<file path="src/rtl/pll_lock_pkg.sv">
// Shared types for the PLL lock conduit: lock FSM states and counter sizing helper.
package pll_lock_pkg;

  typedef enum logic [1:0] {
    WAIT_LOCK = 2'd0,
    FILTER    = 2'd1,
    HOLD      = 2'd2,
    RUN       = 2'd3
  } lock_state_t;

  // Width able to hold the larger of the two window lengths without wrapping.
  function automatic int unsigned lock_cnt_width(input int unsigned filter_cycles,
                                                 input int unsigned hold_cycles);
    int unsigned max_cycles;
    max_cycles = (filter_cycles > hold_cycles) ? filter_cycles : hold_cycles;
    return $clog2(max_cycles + 1);
  endfunction

endpackage

</file>
<file path="src/rtl/pll_lock_sync.sv">
// Multi-stage bit synchronizer with asynchronous active-high clear.
module pll_lock_sync #(
  parameter int unsigned STAGES = 2
) (
  input  logic clk_i,
  input  logic rst_i,
  input  logic d_i,
  output logic q_o
);

  logic [STAGES-1:0] sync_q;
  logic [STAGES-1:0] sync_d;

  always_comb begin
    sync_d = {sync_q[STAGES-2:0], d_i};
  end

  always_ff @(posedge clk_i or posedge rst_i) begin
    if (rst_i) begin
      sync_q <= '0;
    end else begin
      sync_q <= sync_d;
    end
  end

  assign q_o = sync_q[STAGES-1];

endmodule

</file>
<file path="src/rtl/pll_lock_reset_gen.sv">
// Qualifies the asynchronous PLL lock and generates a synchronously released reset,
// with sticky loss-of-lock status and a saturating loss counter.
module pll_lock_reset_gen
  import pll_lock_pkg::*;
#(
  parameter int unsigned SYNC_STAGES        = 2,
  parameter int unsigned LOCK_FILTER_CYCLES = 16,
  parameter int unsigned RESET_HOLD_CYCLES  = 32,
  parameter int unsigned CNT_WIDTH          = 8
) (
  input  logic                 CLOCK,
  input  logic                 RESET,
  input  logic                 PLL_LOCKED,
  input  logic                 CLEAR_STATUS,
  output logic                 LOCKED,
  output logic                 RESET_N,
  output logic                 RESET_OUT,
  output logic                 LOCK_LOST,
  output logic [CNT_WIDTH-1:0] LOSS_COUNT
);

  localparam int unsigned CntW = lock_cnt_width(LOCK_FILTER_CYCLES, RESET_HOLD_CYCLES);
  localparam logic [CntW-1:0] FilterLast = CntW'(LOCK_FILTER_CYCLES - 1);
  localparam logic [CntW-1:0] HoldLast   = CntW'(RESET_HOLD_CYCLES - 1);

  logic lock_s;

  lock_state_t          state_q, state_d;
  logic [CntW-1:0]      cnt_q, cnt_d;
  logic                 locked_q, locked_d;
  logic                 reset_n_q, reset_n_d;
  logic                 reset_out_q, reset_out_d;
  logic                 lock_lost_q, lock_lost_d;
  logic [CNT_WIDTH-1:0] loss_count_q, loss_count_d;
  logic                 loss_event;

  pll_lock_sync #(
    .STAGES (SYNC_STAGES)
  ) u_sync (
    .clk_i (CLOCK),
    .rst_i (RESET),
    .d_i   (PLL_LOCKED),
    .q_o   (lock_s)
  );

  always_comb begin
    state_d    = state_q;
    cnt_d      = cnt_q;
    loss_event = 1'b0;
    case (state_q)
      WAIT_LOCK: begin
        if (lock_s) begin
          state_d = FILTER;
          cnt_d   = '0;
        end
      end
      FILTER: begin
        // A drop before qualification is just noise, not a loss event.
        if (!lock_s) begin
          state_d = WAIT_LOCK;
        end else if (cnt_q == FilterLast) begin
          state_d = HOLD;
          cnt_d   = '0;
        end else begin
          cnt_d = cnt_q + CntW'(1);
        end
      end
      HOLD: begin
        if (!lock_s) begin
          state_d    = WAIT_LOCK;
          loss_event = 1'b1;
        end else if (cnt_q == HoldLast) begin
          state_d = RUN;
        end else begin
          cnt_d = cnt_q + CntW'(1);
        end
      end
      RUN: begin
        if (!lock_s) begin
          state_d    = WAIT_LOCK;
          loss_event = 1'b1;
        end
      end
      default: begin
        state_d = WAIT_LOCK;
        cnt_d   = '0;
      end
    endcase
  end

  // Clear is applied first so a coincident loss event still lands in the status.
  always_comb begin
    lock_lost_d  = lock_lost_q;
    loss_count_d = loss_count_q;
    if (CLEAR_STATUS) begin
      lock_lost_d  = 1'b0;
      loss_count_d = '0;
    end
    if (loss_event) begin
      lock_lost_d = 1'b1;
      if (loss_count_d != {CNT_WIDTH{1'b1}}) begin
        loss_count_d = loss_count_d + CNT_WIDTH'(1);
      end
    end
  end

  always_comb begin
    locked_d    = (state_d == HOLD) || (state_d == RUN);
    reset_n_d   = (state_d == RUN);
    reset_out_d = (state_d != RUN);
  end

  always_ff @(posedge CLOCK or posedge RESET) begin
    if (RESET) begin
      state_q      <= WAIT_LOCK;
      cnt_q        <= '0;
      locked_q     <= 1'b0;
      reset_n_q    <= 1'b0;
      reset_out_q  <= 1'b1;
      lock_lost_q  <= 1'b0;
      loss_count_q <= '0;
    end else begin
      state_q      <= state_d;
      cnt_q        <= cnt_d;
      locked_q     <= locked_d;
      reset_n_q    <= reset_n_d;
      reset_out_q  <= reset_out_d;
      lock_lost_q  <= lock_lost_d;
      loss_count_q <= loss_count_d;
    end
  end

  assign LOCKED     = locked_q;
  assign RESET_N    = reset_n_q;
  assign RESET_OUT  = reset_out_q;
  assign LOCK_LOST  = lock_lost_q;
  assign LOSS_COUNT = loss_count_q;

endmodule

</file>
<file path="config.mk">
export PLATFORM = ihp-sg13g2
export DESIGN_NAME = pll_lock_reset_gen
export DESIGN_NICKNAME = d
export VERILOG_FILES = /design/src/rtl/pll_lock_pkg.sv /design/src/rtl/pll_lock_sync.sv /design/src/rtl/pll_lock_reset_gen.sv
export SDC_FILE = /design/constraint.sdc
export NUM_CORES = 1
export LEC_CHECK = 0
export ABC_AREA = 0
export BUFFER_PORTS_ARGS = -buffer_cell sg13g2_buf_2
export CAP_MARGIN = 30
export CORE_AREA = 20 20 83 86
export CTS_CLUSTER_SIZE = 5
export DETAILED_ROUTE_END_ITERATION = 16
export DIE_AREA = 0 0 103 106
export PLACE_DENSITY = 0.73
export REMOVE_ABC_BUFFERS = 1
export SKIP_LAST_GASP = 1
export SYNTH_ARGS = -nofsm -noshare
export SYNTH_HDL_FRONTEND = slang
export SYNTH_SLANG_ARGS = --single-unit
</file>
<file path="constraint.sdc">
create_clock -name CLOCK -period 1.2 [get_ports CLOCK]
set_input_delay 0.12 -clock CLOCK [delete_from_list [all_inputs] [get_ports CLOCK]]
set_output_delay 0.12 -clock CLOCK [all_outputs]
set_load 0.05 [all_outputs]
</file>
======== Word level (Yosys, flattened, before mapping) ========
Index checks and enable logic that the tools add are counted.
W data, S select, Z words.
operators by class
  add/subtract/negate cells ............... 2
  equal/unequal tests ..................... 13
  mux-type cells .......................... 20
  reductions and logical operators ........ 6
operator list
  cell                   number
  $mux W6                5
  $mux W8                3
  $pmux W6 S3            1
  $mux W2                6
  $add A8 B1 Y8 const B  1
  $eq A2 B2 Y1 const B   4
  $ne A8 B8 Y1 const B   1
  $pmux W2 S4            1
  $add A6 B1 Y6 const B  1
  $eq A6 B4 Y1 const B   1
  $eq A6 B5 Y1 const B   1
  $ne A2 B1 Y1 const B   3
  $reduce_and A5 Y1      1
  $mux W1                4
  $ne A2 B2 Y1 const B   2
  $reduce_bool A3 Y1     1
  $eq A2 B1 Y1 const B   1
  $logic_not A2 Y1       1
  $reduce_bool A2 Y1     1
  $reduce_or A2 Y1       1
  $logic_or A1 B1 Y1     1
word-level totals
  register bits after elaboration ......... 22
  output and inout port bits .............. 12
  word-level logic and storage cells ...... 49

======== Logic depth before layout (Yosys ltp) ========
Gate-level depths: netlist of the first run.
  word-level depth ........................ 6
  depth in mapped cells ................... 5
  gate-level depth less buffers ........... 4

======== By module ========
A second synthesis of the first run with hierarchy kept.
second synthesis, totals
  cell total of the unflattened synthesis .. 125
  area total of the unflattened synthesis .. 1974.1 µm²
modules (own cells, without submodules)
  module              times used  cells each  area each (µm²)
  pll_lock_reset_gen  1           122         1868.8
  pll_lock_sync       1           3           105.2

======== Worst setup path after synthesis of the first run ========
Ideal clock, no wire load.
  kind .................................... register to register
  from .................................... reg, netlist name LOCKED
  to ...................................... reg loss_count_q[2], in the netlist LOSS_COUNT[2]
  setup time .............................. 0.127 ns
  arrival time ............................ 1.150 ns
  path slack .............................. -0.077 ns
  cell stages (with the launch flop) ...... 6
  path buffers ............................ 1
  clock period less this slack ............ 1.277 ns
  path through ............................ dfrbpq_1 > buf_8 > nand3b_1 > nor4_2 > nand4_1 > a21oi_1
RTL lines
  item                  RTL line                   source
  to (signal assigned)  pll_lock_reset_gen.sv:129  loss_count_q <= loss_count_d;
  to (decl)             pll_lock_reset_gen.sv:34   logic [CNT_WIDTH-1:0] loss_count_q, loss_count_d;

======== Worst setup path in the final report of the first run ========
  from .................................... reg cnt_q[0]
  to ...................................... reg state_q[0]
on the way
  cells in the longest elaborated chain, start to end .. 4
  elaborated cells between the ends (all ways) .. 7
  classes of those cells .................. 2 x eq/ne; 5 x mux
ends and longest elaborated chain
  item                                                 RTL line                                            source
  from (decl)                                          pll_lock_reset_gen.sv:29                            logic [CntW-1:0] cnt_q, cnt_d;
  from (signal assigned)                               pll_lock_reset_gen.sv:124                           cnt_q <= cnt_d;
  $eq A6 B5 Y1 / $eq A6 B4 Y1 (equally long branches)  pll_lock_reset_gen.sv:72, pll_lock_reset_gen.sv:61
  $mux W2 (on tied branches)                           pll_lock_reset_gen.sv:72, pll_lock_reset_gen.sv:61
  $mux W2 (on tied branches)                           pll_lock_reset_gen.sv:69, pll_lock_reset_gen.sv:59
  $pmux W2 S4 *                                        pll_lock_reset_gen.sv:50                            case (state_q)
  via state_d[0]                                       pll_lock_reset_gen.sv:28                            lock_state_t state_q, state_d;
  to (signal assigned)                                 pll_lock_reset_gen.sv:123                           state_q <= state_d;
  to (decl)                                            pll_lock_reset_gen.sv:28
Mark *: on every way through the listed nets, which the timed path passes. The rest lies on a longest branch.
A chain may end at the register's enable or synchronous reset.

==> qor.yml, run 1 <==
outcome:
  status: "finished, final reports clean"
cells_and_area:
  seq_area_sq_um: 1030
  nFillCells: 208
  finish.utilization: 0.585
  fin_cells: 151
  syn2layout_area_growth_pct: 12.5
  multiInputGateArea_sq_um: 813
  num-nets-final: 154
  antenna_cells: 0
  drive_gt1_frac: 0.152
timing:
  hold_viol_final: 0
  drv_slew: 0
  drv_fanout: 0
  final-setup-viol-count: 0
  finClkSkew_ns: 0.00944
  whs_ns: 0.0504
  rsz0062_at_grt: "false"
  tightest_slew_ns: 0.224
  timing.slew.headroom: 0.911
  fmax_ghz: 0.925
  min_period_ns: 1.08
  fin_crit_sh: 0.901
floorplan:
  die_x_microns: 103
  start_util: 0.520
  ios: 16
  dieArea_sq_um: 10900
  design.core.area_sq_um: 3770
  tapCellCount: 0
  die_y_microns: 106
  rows: 16
global_routing:
  overflow: 0
  grt_pass1_vias: 915
  use_metal2: 0.127
  grt-busiest-layer: "Metal2"
  grt_pass1_wl_microns: 5440
  grtUsagemetal4: 0.00138
  grt_usage: 0.0462
  antenna_found_initial: 0
  grt_max_degree: 9
  globalRoutemetal3Util: 0.0658
logic_synthesis:
  synthCells: 121
  synth_ff_type: "dfrbpq_1"
  syn_area_sq_um: 1960
  yosysWarnings: 1
  ys_top_cells_by_area: "dfrbpq_1, a21oi_1, nand4_1"
  ys_seq_area_frac: 0.525
  ys_top_cells_by_count: "dfrbpq_1, a21oi_1, inv_1"
  synth.avg_cell_area_sq_um: 16.2
  synth_most_common_cell: "dfrbpq_1"
  yosysTopAreaCellShare: 0.525
  ys_types: 22
  yosys.area.top_type: "dfrbpq_1"
  yosys_register_bits: 21
power:
  clkPwrFrac: 0.191
  p_leak_nw: 106
  p_seq_frac: 0.768
  comb_power_share: 0.040
  p_int_mw: 1.07
  power_per_cell_area_nw_per_um2: 572
  power.switching_mw: 0.195
  power_mw: 1.26
  ir_drop_v: 0.00675
  swShare: 0.154
setup_path:
  start_kind: "flip-flop"
  crit_type: "reg2reg"
  path_cells: "and4_1, buf_1, nand4_1, a21oi_1, nor3_1"
  cp_slowest_cell: "dfrbpq_1"
  endpoint_kind: "flip-flop"
  arrival_ns: 1.17
  critPathMaxFanout: 8
  reg2reg_setup_slack_ns: 0.12
  required_ns: 1.29
  slowest_delay_ns: 0.28
drt:
  wl_per_cell_microns: 22.4
  drc: 0
  vias_per_cell: 6.25
  totalWireLength_microns: 3390
  drt_first_pass_iters: 4
  ant_nets: 0
  drt-initial-drc-count: 84
  vias: 943
cts:
  cts_resized: 0
  cts_buffers: 5
  worstSkewPairLatency_ns: 0.20
  cts.sinks: 21
  cts_tree: "built"
  clk_pin_slew_ns: 0.07
  postCtsSetupRepairBufs: 0
  root_buffer: "buf_2"
  ctsHtreeMaxLevel: 2
  clock_path_buffers: 2
placement:
  portBuffers: 15
  place_hpwl_microns: 2490
  dp.cells: 142
  gp_congestion: 0.472
run:
  drv_cap: 0
hold_path:
  hp-class: "in2reg"
==> timing repair <==
action / 4_1_cts / 5_1_grt
endpoints found under the hold margin: 1 / 0
setup endpoints to repair: 0 / 0
hold buffers: 1 / 0
==> metal layers <==
layer	part of all wire	up-vias	routed length, microns
Metal5	0	-	0
Metal1	-	498	-
Metal3	0.44	13	1490
Metal4	0.014	0	48
Metal2	0.55	432	1850
==> critical path: cells and delay by family, from the launching register on <==
family                 cells  cell delay (ns)
DFF                        1             0.28
AOI/OAI and AO/OA          1             0.11
buffers and inverters      1             0.16
and+or+nand+nor            3             0.42
==> kinds of logic after synthesis <==
kind of cell | after synthesis | synth area share
compound gates | 29 | 0.147
xor+xnor | 2 | 0.0148
buf+inv | 17 | 0.0611
flops | 21 | 0.525
simple gates | 52 | 0.253
==> stage by stage <==
| step | cell area [sq um] | TNS (ns) | worst slack, ns |
|---|---|---|---|
| 2_1_floorplan | 1900 | -0.659 | -0.164 |
| 4_1_cts | 2210 | 0 | 0.131 |
| 3_5_place_dp | 2130 | 0 | 0.157 |
| 6_report | 2210 | 0 | 0.119 |
| 3_3_place_gp | 2130 | 0 | 0.198 |
| 5_1_grt | 2210 | 0 | 0.0215 |
==> state kept, by name, indices dropped and copies added, names as in the netlist <==
register and flops:
cnt_q 6, LOSS_COUNT 8, state_q 1, LOCK_LOST 1
u_sync.sync_q 2, RESET_OUT 1, RESET_N 1, LOCKED 1
==> path summary, 6_finish.rpt <==
check,from,endpoint,cells past startpoint
max,cnt_q[0]$_DFFE_PP0P_,state_q[0]$_DFF_PP0_,5
min,CLEAR_STATUS,LOSS_COUNT[2]$_DFF_PP0_,2
max reg2reg,cnt_q[0]$_DFFE_PP0P_,state_q[0]$_DFF_PP0_,5
min reg2reg,u_sync.sync_q[0]$_DFF_PP0_,u_sync.sync_q[1]$_DFF_PP0_,0
max in group asynchronous,RESET,RESET_N$_DFF_PP0_,3
min in group asynchronous,RESET,LOSS_COUNT[6]$_DFF_PP0_,2
==> power by group through the flow <==
stage               combinational [mW]  sequential (mW)  clock, mW
finish                          0.0509            0.969      0.242
global route                    0.0566            0.969      0.274
CTS                             0.0512            0.968      0.246
detailed placement              0.0489            0.986          0
global placement                0.0472            0.985          0
floorplan                       0.0275            0.984          0
==> cells in the final DEF, fill, tap and decap left out <==
| master | n |
|---|---|
| buf_2 | 22 |
| dfrbpq_1 | 21 |
| inv_1 | 14 |
| a21oi_1 | 14 |
| buf_1 | 10 |
| nor2_1 | 9 |
| nand2_1 | 9 |
| o21ai_1 | 8 |
| nand4_1 | 7 |
| nor3_1 | 6 |
| nor2b_1 | 4 |
| and4_1 | 3 |
| a21o_1 | 3 |
| nand3_1 | 3 |
| and3_1 | 3 |
| nand2b_1 | 3 |
| and2_1 | 3 |
| a221oi_1 | 2 |
| xnor2_1 | 2 |
| a22oi_1 | 2 |
| nand3b_1 | 1 |
| nor4_2 | 1 |
| dlygate4sd3_1 | 1 |
==> cell type report <==
cell class | instances | share of cell area
Clock inverter | 3 | 0.00740
Multi-Input combinational cell | 83 | 0.368
Clock buffer | 5 | 0.0206
Sequential cell | 21 | 0.466
Inverter | 11 | 0.0271
Timing Repair Buffer | 28 | 0.110
Power figures use the tool's default switching activity.
==> inputs of run 2 (changes only) <==
==> constraint.sdc (replaced) <==
create_clock -name CLOCK -period 1.1 [get_ports CLOCK]
set_input_delay 0.11 -clock CLOCK [delete_from_list [all_inputs] [get_ports CLOCK]]
set_output_delay 0.11 -clock CLOCK [all_outputs]
set_load 0.05 [all_outputs]
==> run 2 against run 1 <==
Combinational power grew 22%. Hold slack lost 0.012 ns. Die area is the same. Clock skew shrank 0.0048 ns. Cell count grew 2.6%. Non-clock buffer count grew 4. Largest cell class unchanged. Fmax grew 8.8%. Cell area grew 1.3%. Clock-buffer cell count is the same. First-iteration DRC count grew 11%. Global-route usage is essentially flat. Sequential share of layout area shrank 0.61 points.
==> qor.yml, run 2 (synthesis results as in run 1) <==
placement:
  place_hpwl_microns: 2650
  portBuffers: 15
  post-place-ws_ns: 0.119
  gp_congestion: 0.472
  postPlaceCellArea_sq_um: 2150
  dp.cells: 146
floorplan:
  design.core.area_sq_um: 3770
  die_x_microns: 103
  die_y_microns: 106
  tapCellCount: 0
  dieArea_sq_um: 10900
  ios: 16
  start_util: 0.520
  rows: 16
drt:
  totalWireLength_microns: 3400
  vias: 977
  drt_first_pass_iters: 4
  ant_nets: 0
  metal2_length_microns: 1900
  drt-initial-drc-count: 93
  vias_per_cell: 6.30
  wl_metal3_microns: 1360
  drc: 0
  wl_metal4_microns: 132
  wl_per_cell_microns: 21.9
cells_and_area:
  mostFrequentLayoutCell: "dfrbpq_1"
  drive_gt1_frac: 0.142
  finish.utilization: 0.592
  num-nets-final: 158
  fin_area_sq_um: 2240
  final_cell_mix: "dfrbpq_1, buf_2, buf_1"
  antenna_cells: 0
  syn2layout_area_growth_pct: 14.0
  fin_cells: 155
  largest_register_ffs: 8
timing:
  rsz0062_at_grt: "false"
  fmax_ghz: 1.01
  fin_ws_ns: 0.106
  finClkSkew_ns: 0.00461
  fin_crit_sh: 0.904
  min_period_ns: 0.994
  timing.slew.headroom: 0.911
  hold_viol_final: 0
  drv_slew: 0
  drv_fanout: 0
  tightest_slew_ns: 0.223
  final-setup-viol-count: 0
cts:
  ctsHtreeMaxLevel: 2
  worstSkewPairLatency_ns: 0.20
  root_buffer: "buf_2"
  clk_pin_slew_ns: 0.06
  cts.sinks: 21
  cts_tree: "built"
  postCtsSetupRepairBufs: 0
  cts_buffers: 5
  clock_path_buffers: 2
setup_path:
  required_ns: 1.17
  critPathBufInv: 0
  arrival_ns: 1.06
  slowest_delay_ns: 0.25
  start_kind: "flip-flop"
  crit_family: "simple AND/OR/NAND/NOR gates"
  cp_slowest_cell: "dfrbpq_1"
  crit_type: "reg2reg"
  critPathMaxFanout: 7
  path_cells: "and4_1, a21o_1, a21oi_1, nor3_1"
  endpoint_kind: "flip-flop"
run:
  drv_cap: 0
global_routing:
  grt_max_degree: 9
  overflow: 0
  grt_usage: 0.0466
  antenna_found_initial: 0
  grt_pass1_wl_microns: 5580
  grt_pass1_vias: 923
hold_path:
  hp-class: "in2reg"
power:
  p_leak_nw: 103
  ir_drop_v: 0.00571
  power_per_cell_area_nw_per_um2: 616
outcome:
  status: "finished, final reports clean"
-- run 2: cell count changes in the layout (fill, tap and decap cells not counted), sizes merged --
cell / before / now
buf: 32 / 36
-- run 2: final timing paths --
check | from | endpoint | slack [ns] | depth (start not counted)
min | CLEAR_STATUS | LOSS_COUNT[2]$_DFF_PP0_ | 0.04 | 2
min reg2reg | u_sync.sync_q[0]$_DFF_PP0_ | u_sync.sync_q[1]$_DFF_PP0_ | 0.20 | 0
max reg2reg | cnt_q[1]$_DFFE_PP0P_ | cnt_q[1]$_DFFE_PP0P_ | 0.11 | 4
max in group asynchronous | RESET | LOSS_COUNT[7]$_DFF_PP0_ | 0.64 | 3
min in group asynchronous | RESET | RESET_N$_DFF_PP0_ | 0.17 | 2
max | cnt_q[1]$_DFFE_PP0P_ | cnt_q[1]$_DFFE_PP0P_ | 0.11 | 4
-- run 2: final cells by class --
| cell class | instances | area, sq um |
|---|---|---|
| clock inverter | 3 | 16.3 |
| timing repair buffer | 32 | 269 |
| sequential | 21 | 1030 |
| inverter | 11 | 59.9 |
| clock buffer | 5 | 45.4 |
| multi-input combinational | 83 | 816 |
| fill | 217 | 1540 |
-- run 2: timing repair --
item,CTS,global route
hold buffers,1,0
resized for setup,0,1
endpoints found under the hold margin,1,0
setup endpoints to repair,0,1
-- run 2: per-stage QoR --
step	power [mW]	hold WS (ns)	setup TNS, ns
2_1_floorplan	1.10	0.142	-1.43
3_3_place_gp	1.13	0.196	0
3_5_place_dp	1.13	0.186	0
4_1_cts	1.39	0.0301	0
5_1_grt	1.42	0.0267	0
6_report	1.38	0.0384	0
-- run 2: where the power goes --
group | total, mW | switching, mW | internal [mW]
logic | 0.0623 | 0.0375 | 0.0247
clock network | 0.262 | 0.163 | 0.0988
registers | 1.05 | 0.0110 | 1.04
total | 1.38 | 0.211 | 1.17
-- run 2: layer usage --
metal	share of wire	vias to the layer above	track usage
Metal1	-	506	-
Metal2	0.56	436	0.134
Metal5	0	-	0
Metal3	0.40	35	0.0632
Metal4	0.039	0	0
==> inputs of run 3 (changes only) <==
--- a/config.mk
+++ b/config.mk
@@ -9,12 +9,14 @@
 export BUFFER_PORTS_ARGS = -buffer_cell sg13g2_buf_2
 export CAP_MARGIN = 30
 export CORE_AREA = 20 20 83 86
+export CTS_BUF_LIST = sg13g2_buf_4 sg13g2_buf_8
 export CTS_CLUSTER_SIZE = 5
 export DETAILED_ROUTE_END_ITERATION = 16
 export DIE_AREA = 0 0 103 106
 export PLACE_DENSITY = 0.73
 export REMOVE_ABC_BUFFERS = 1
 export SKIP_LAST_GASP = 1
+export SLEW_MARGIN = 20
 export SYNTH_ARGS = -nofsm -noshare
 export SYNTH_HDL_FRONTEND = slang
 export SYNTH_SLANG_ARGS = --single-unit
==> run 3 against run 2 <==
Non-clock buffer count stayed put. Critical endpoint is now LOSS_COUNT[6]$_DFF_PP0_. Sequential share of layout area is 0.48 points lower. Critical path depth is 1 higher. Critical path type unchanged. Wire length hardly changed. Sequential power hardly changed. Cell count stayed put. Hold slack better by 0.014 ns.
==> qor.yml, run 3 (synthesis results as in run 1) <==
global_routing:
  overflow: 0
  grt_pass1_vias: 917
  grt_usage: 0.0470
  antenna_found_initial: 0
  grt_max_degree: 9
  grt_pass1_wl_microns: 5580
timing:
  fin_crit_sh: 0.905
  fin_ws_ns: 0.104
  drv_fanout: 0
  fmax_ghz: 1.00
  timing.slew.headroom: 0.911
  tightest_slew_ns: 0.223
  whs_ns: 0.0520
  min_period_ns: 0.996
  final-setup-viol-count: 0
  drv_slew: 0
  hold_viol_final: 0
  finClkSkew_ns: 0.00244
  rsz0062_at_grt: "false"
cells_and_area:
  antenna_cells: 0
  nFillCells: 214
  fin_area_sq_um: 2260
  final_cell_mix: "dfrbpq_1, buf_1, buf_2"
  mostFrequentLayoutCell: "dfrbpq_1"
  num-nets-final: 158
  drive_gt1_frac: 0.135
  syn2layout_area_growth_pct: 15.2
  seq_area_sq_um: 1030
  largest_register_ffs: 8
  multiInputGateArea_sq_um: 813
run:
  drv_cap: 0
drt:
  wl_metal3_microns: 1370
  wl_metal4_microns: 97
  metal2_length_microns: 1910
  drt_first_pass_iters: 4
  ant_nets: 0
  wl_per_cell_microns: 21.9
  vias: 969
  drt-initial-drc-count: 86
  drc: 0
  vias_per_cell: 6.25
  totalWireLength_microns: 3400
cts:
  cts.sinks: 21
  root_buffer: "buf_4"
  ctsHoldBuffers: 0
  cts_buffers: 5
  clk_pin_slew_ns: 0.04
  ctsHtreeMaxLevel: 2
  cts_tree: "built"
  worstSkewPairLatency_ns: 0.19
  postCtsSetupRepairBufs: 0
  cts_resized: 0
  clock_path_buffers: 2
setup_path:
  slowest_delay_ns: 0.22
  critPathMaxFanout: 6
  crit_type: "reg2reg"
  arrival_ns: 1.05
  cp_slowest_cell: "dfrbpq_1"
  required_ns: 1.16
  start_kind: "flip-flop"
  endpoint_kind: "flip-flop"
  path_cells: "nand3b_1, buf_1, nor3_1, nor2_1, nor3_1"
  cpMostUsedCell: "nor3_1"
  reg2reg_setup_slack_ns: 0.10
placement:
  portBuffers: 15
  post-place-ws_ns: 0.119
  place_hpwl_microns: 2650
  gp_congestion: 0.472
  postPlaceCellArea_sq_um: 2150
floorplan:
  dieArea_sq_um: 10900
  rows: 16
  ios: 16
  tapCellCount: 0
  die_x_microns: 103
  start_util: 0.520
  design.core.area_sq_um: 3770
  die_y_microns: 106
hold_path:
  hp-class: "in2reg"
outcome:
  status: "finished, final reports clean"
power:
  power_per_cell_area_nw_per_um2: 648
  ir_drop_v: 0.00614
  p_leak_nw: 103
-- run 3: changes by cell type in the layout (fill, tap and decap cells not counted) --
cell	delta
buf_2	-5
buf_4	+5
nor2b_1	+1
nor2b_2	-1
-- run 3: per-stage QoR --
step                      power (mW)  setup TNS [ns]  utilization  cells
final                           1.46               0        0.599    155
after global routing            1.51               0        0.599    155
after CTS                       1.48               0        0.594    154
after detailed placement        1.13               0        0.571    146
after global placement          1.13               0        0.571    146
after floorplan                 1.10           -1.43            -    115
-- run 3: final cells by class --
class                      instances  share of cell area
clock buffer                       5              0.0321
clock inverter                     3             0.00723
inverter                          11              0.0265
multi-input combinational         83               0.360
sequential                        21               0.455
timing repair buffer              32               0.119
-- run 3: worst max-delay path: cells and delay by family (launching register included) --
family	cells	cell delay (ns)
DFF	1	0.22
and+or+nand+nor	4	0.51
buffers and inverters	1	0.13
-- run 3: final timing paths --
path / start / end / cells after the start
max in group asynchronous: RESET / LOSS_COUNT[7]$_DFF_PP0_ / 3
worst max-delay path: u_sync.sync_q[1]$_DFF_PP0_ / LOSS_COUNT[6]$_DFF_PP0_ / 5
worst max register to register: u_sync.sync_q[1]$_DFF_PP0_ / LOSS_COUNT[6]$_DFF_PP0_ / 5
min in group asynchronous: RESET / RESET_N$_DFF_PP0_ / 2
worst min-delay path: CLEAR_STATUS / LOSS_COUNT[1]$_DFF_PP0_ / 2
worst min register to register: u_sync.sync_q[0]$_DFF_PP0_ / u_sync.sync_q[1]$_DFF_PP0_ / 0
-- run 3: report_power, final --
part | switching, mW | internal, mW
sequential | 0.0110 | 1.05
combinational | 0.0378 | 0.0248
clock | 0.166 | 0.175
total | 0.215 | 1.25
-- run 3: metal layers --
metal / up-vias / share of wire / track usage
Metal1: 509 / - / -
Metal2: 423 / 0.56 / 0.136
Metal3: 35 / 0.40 / 0.0635
Metal4: 2 / 0.029 / 0
Metal5: - / 0.0035 / 0
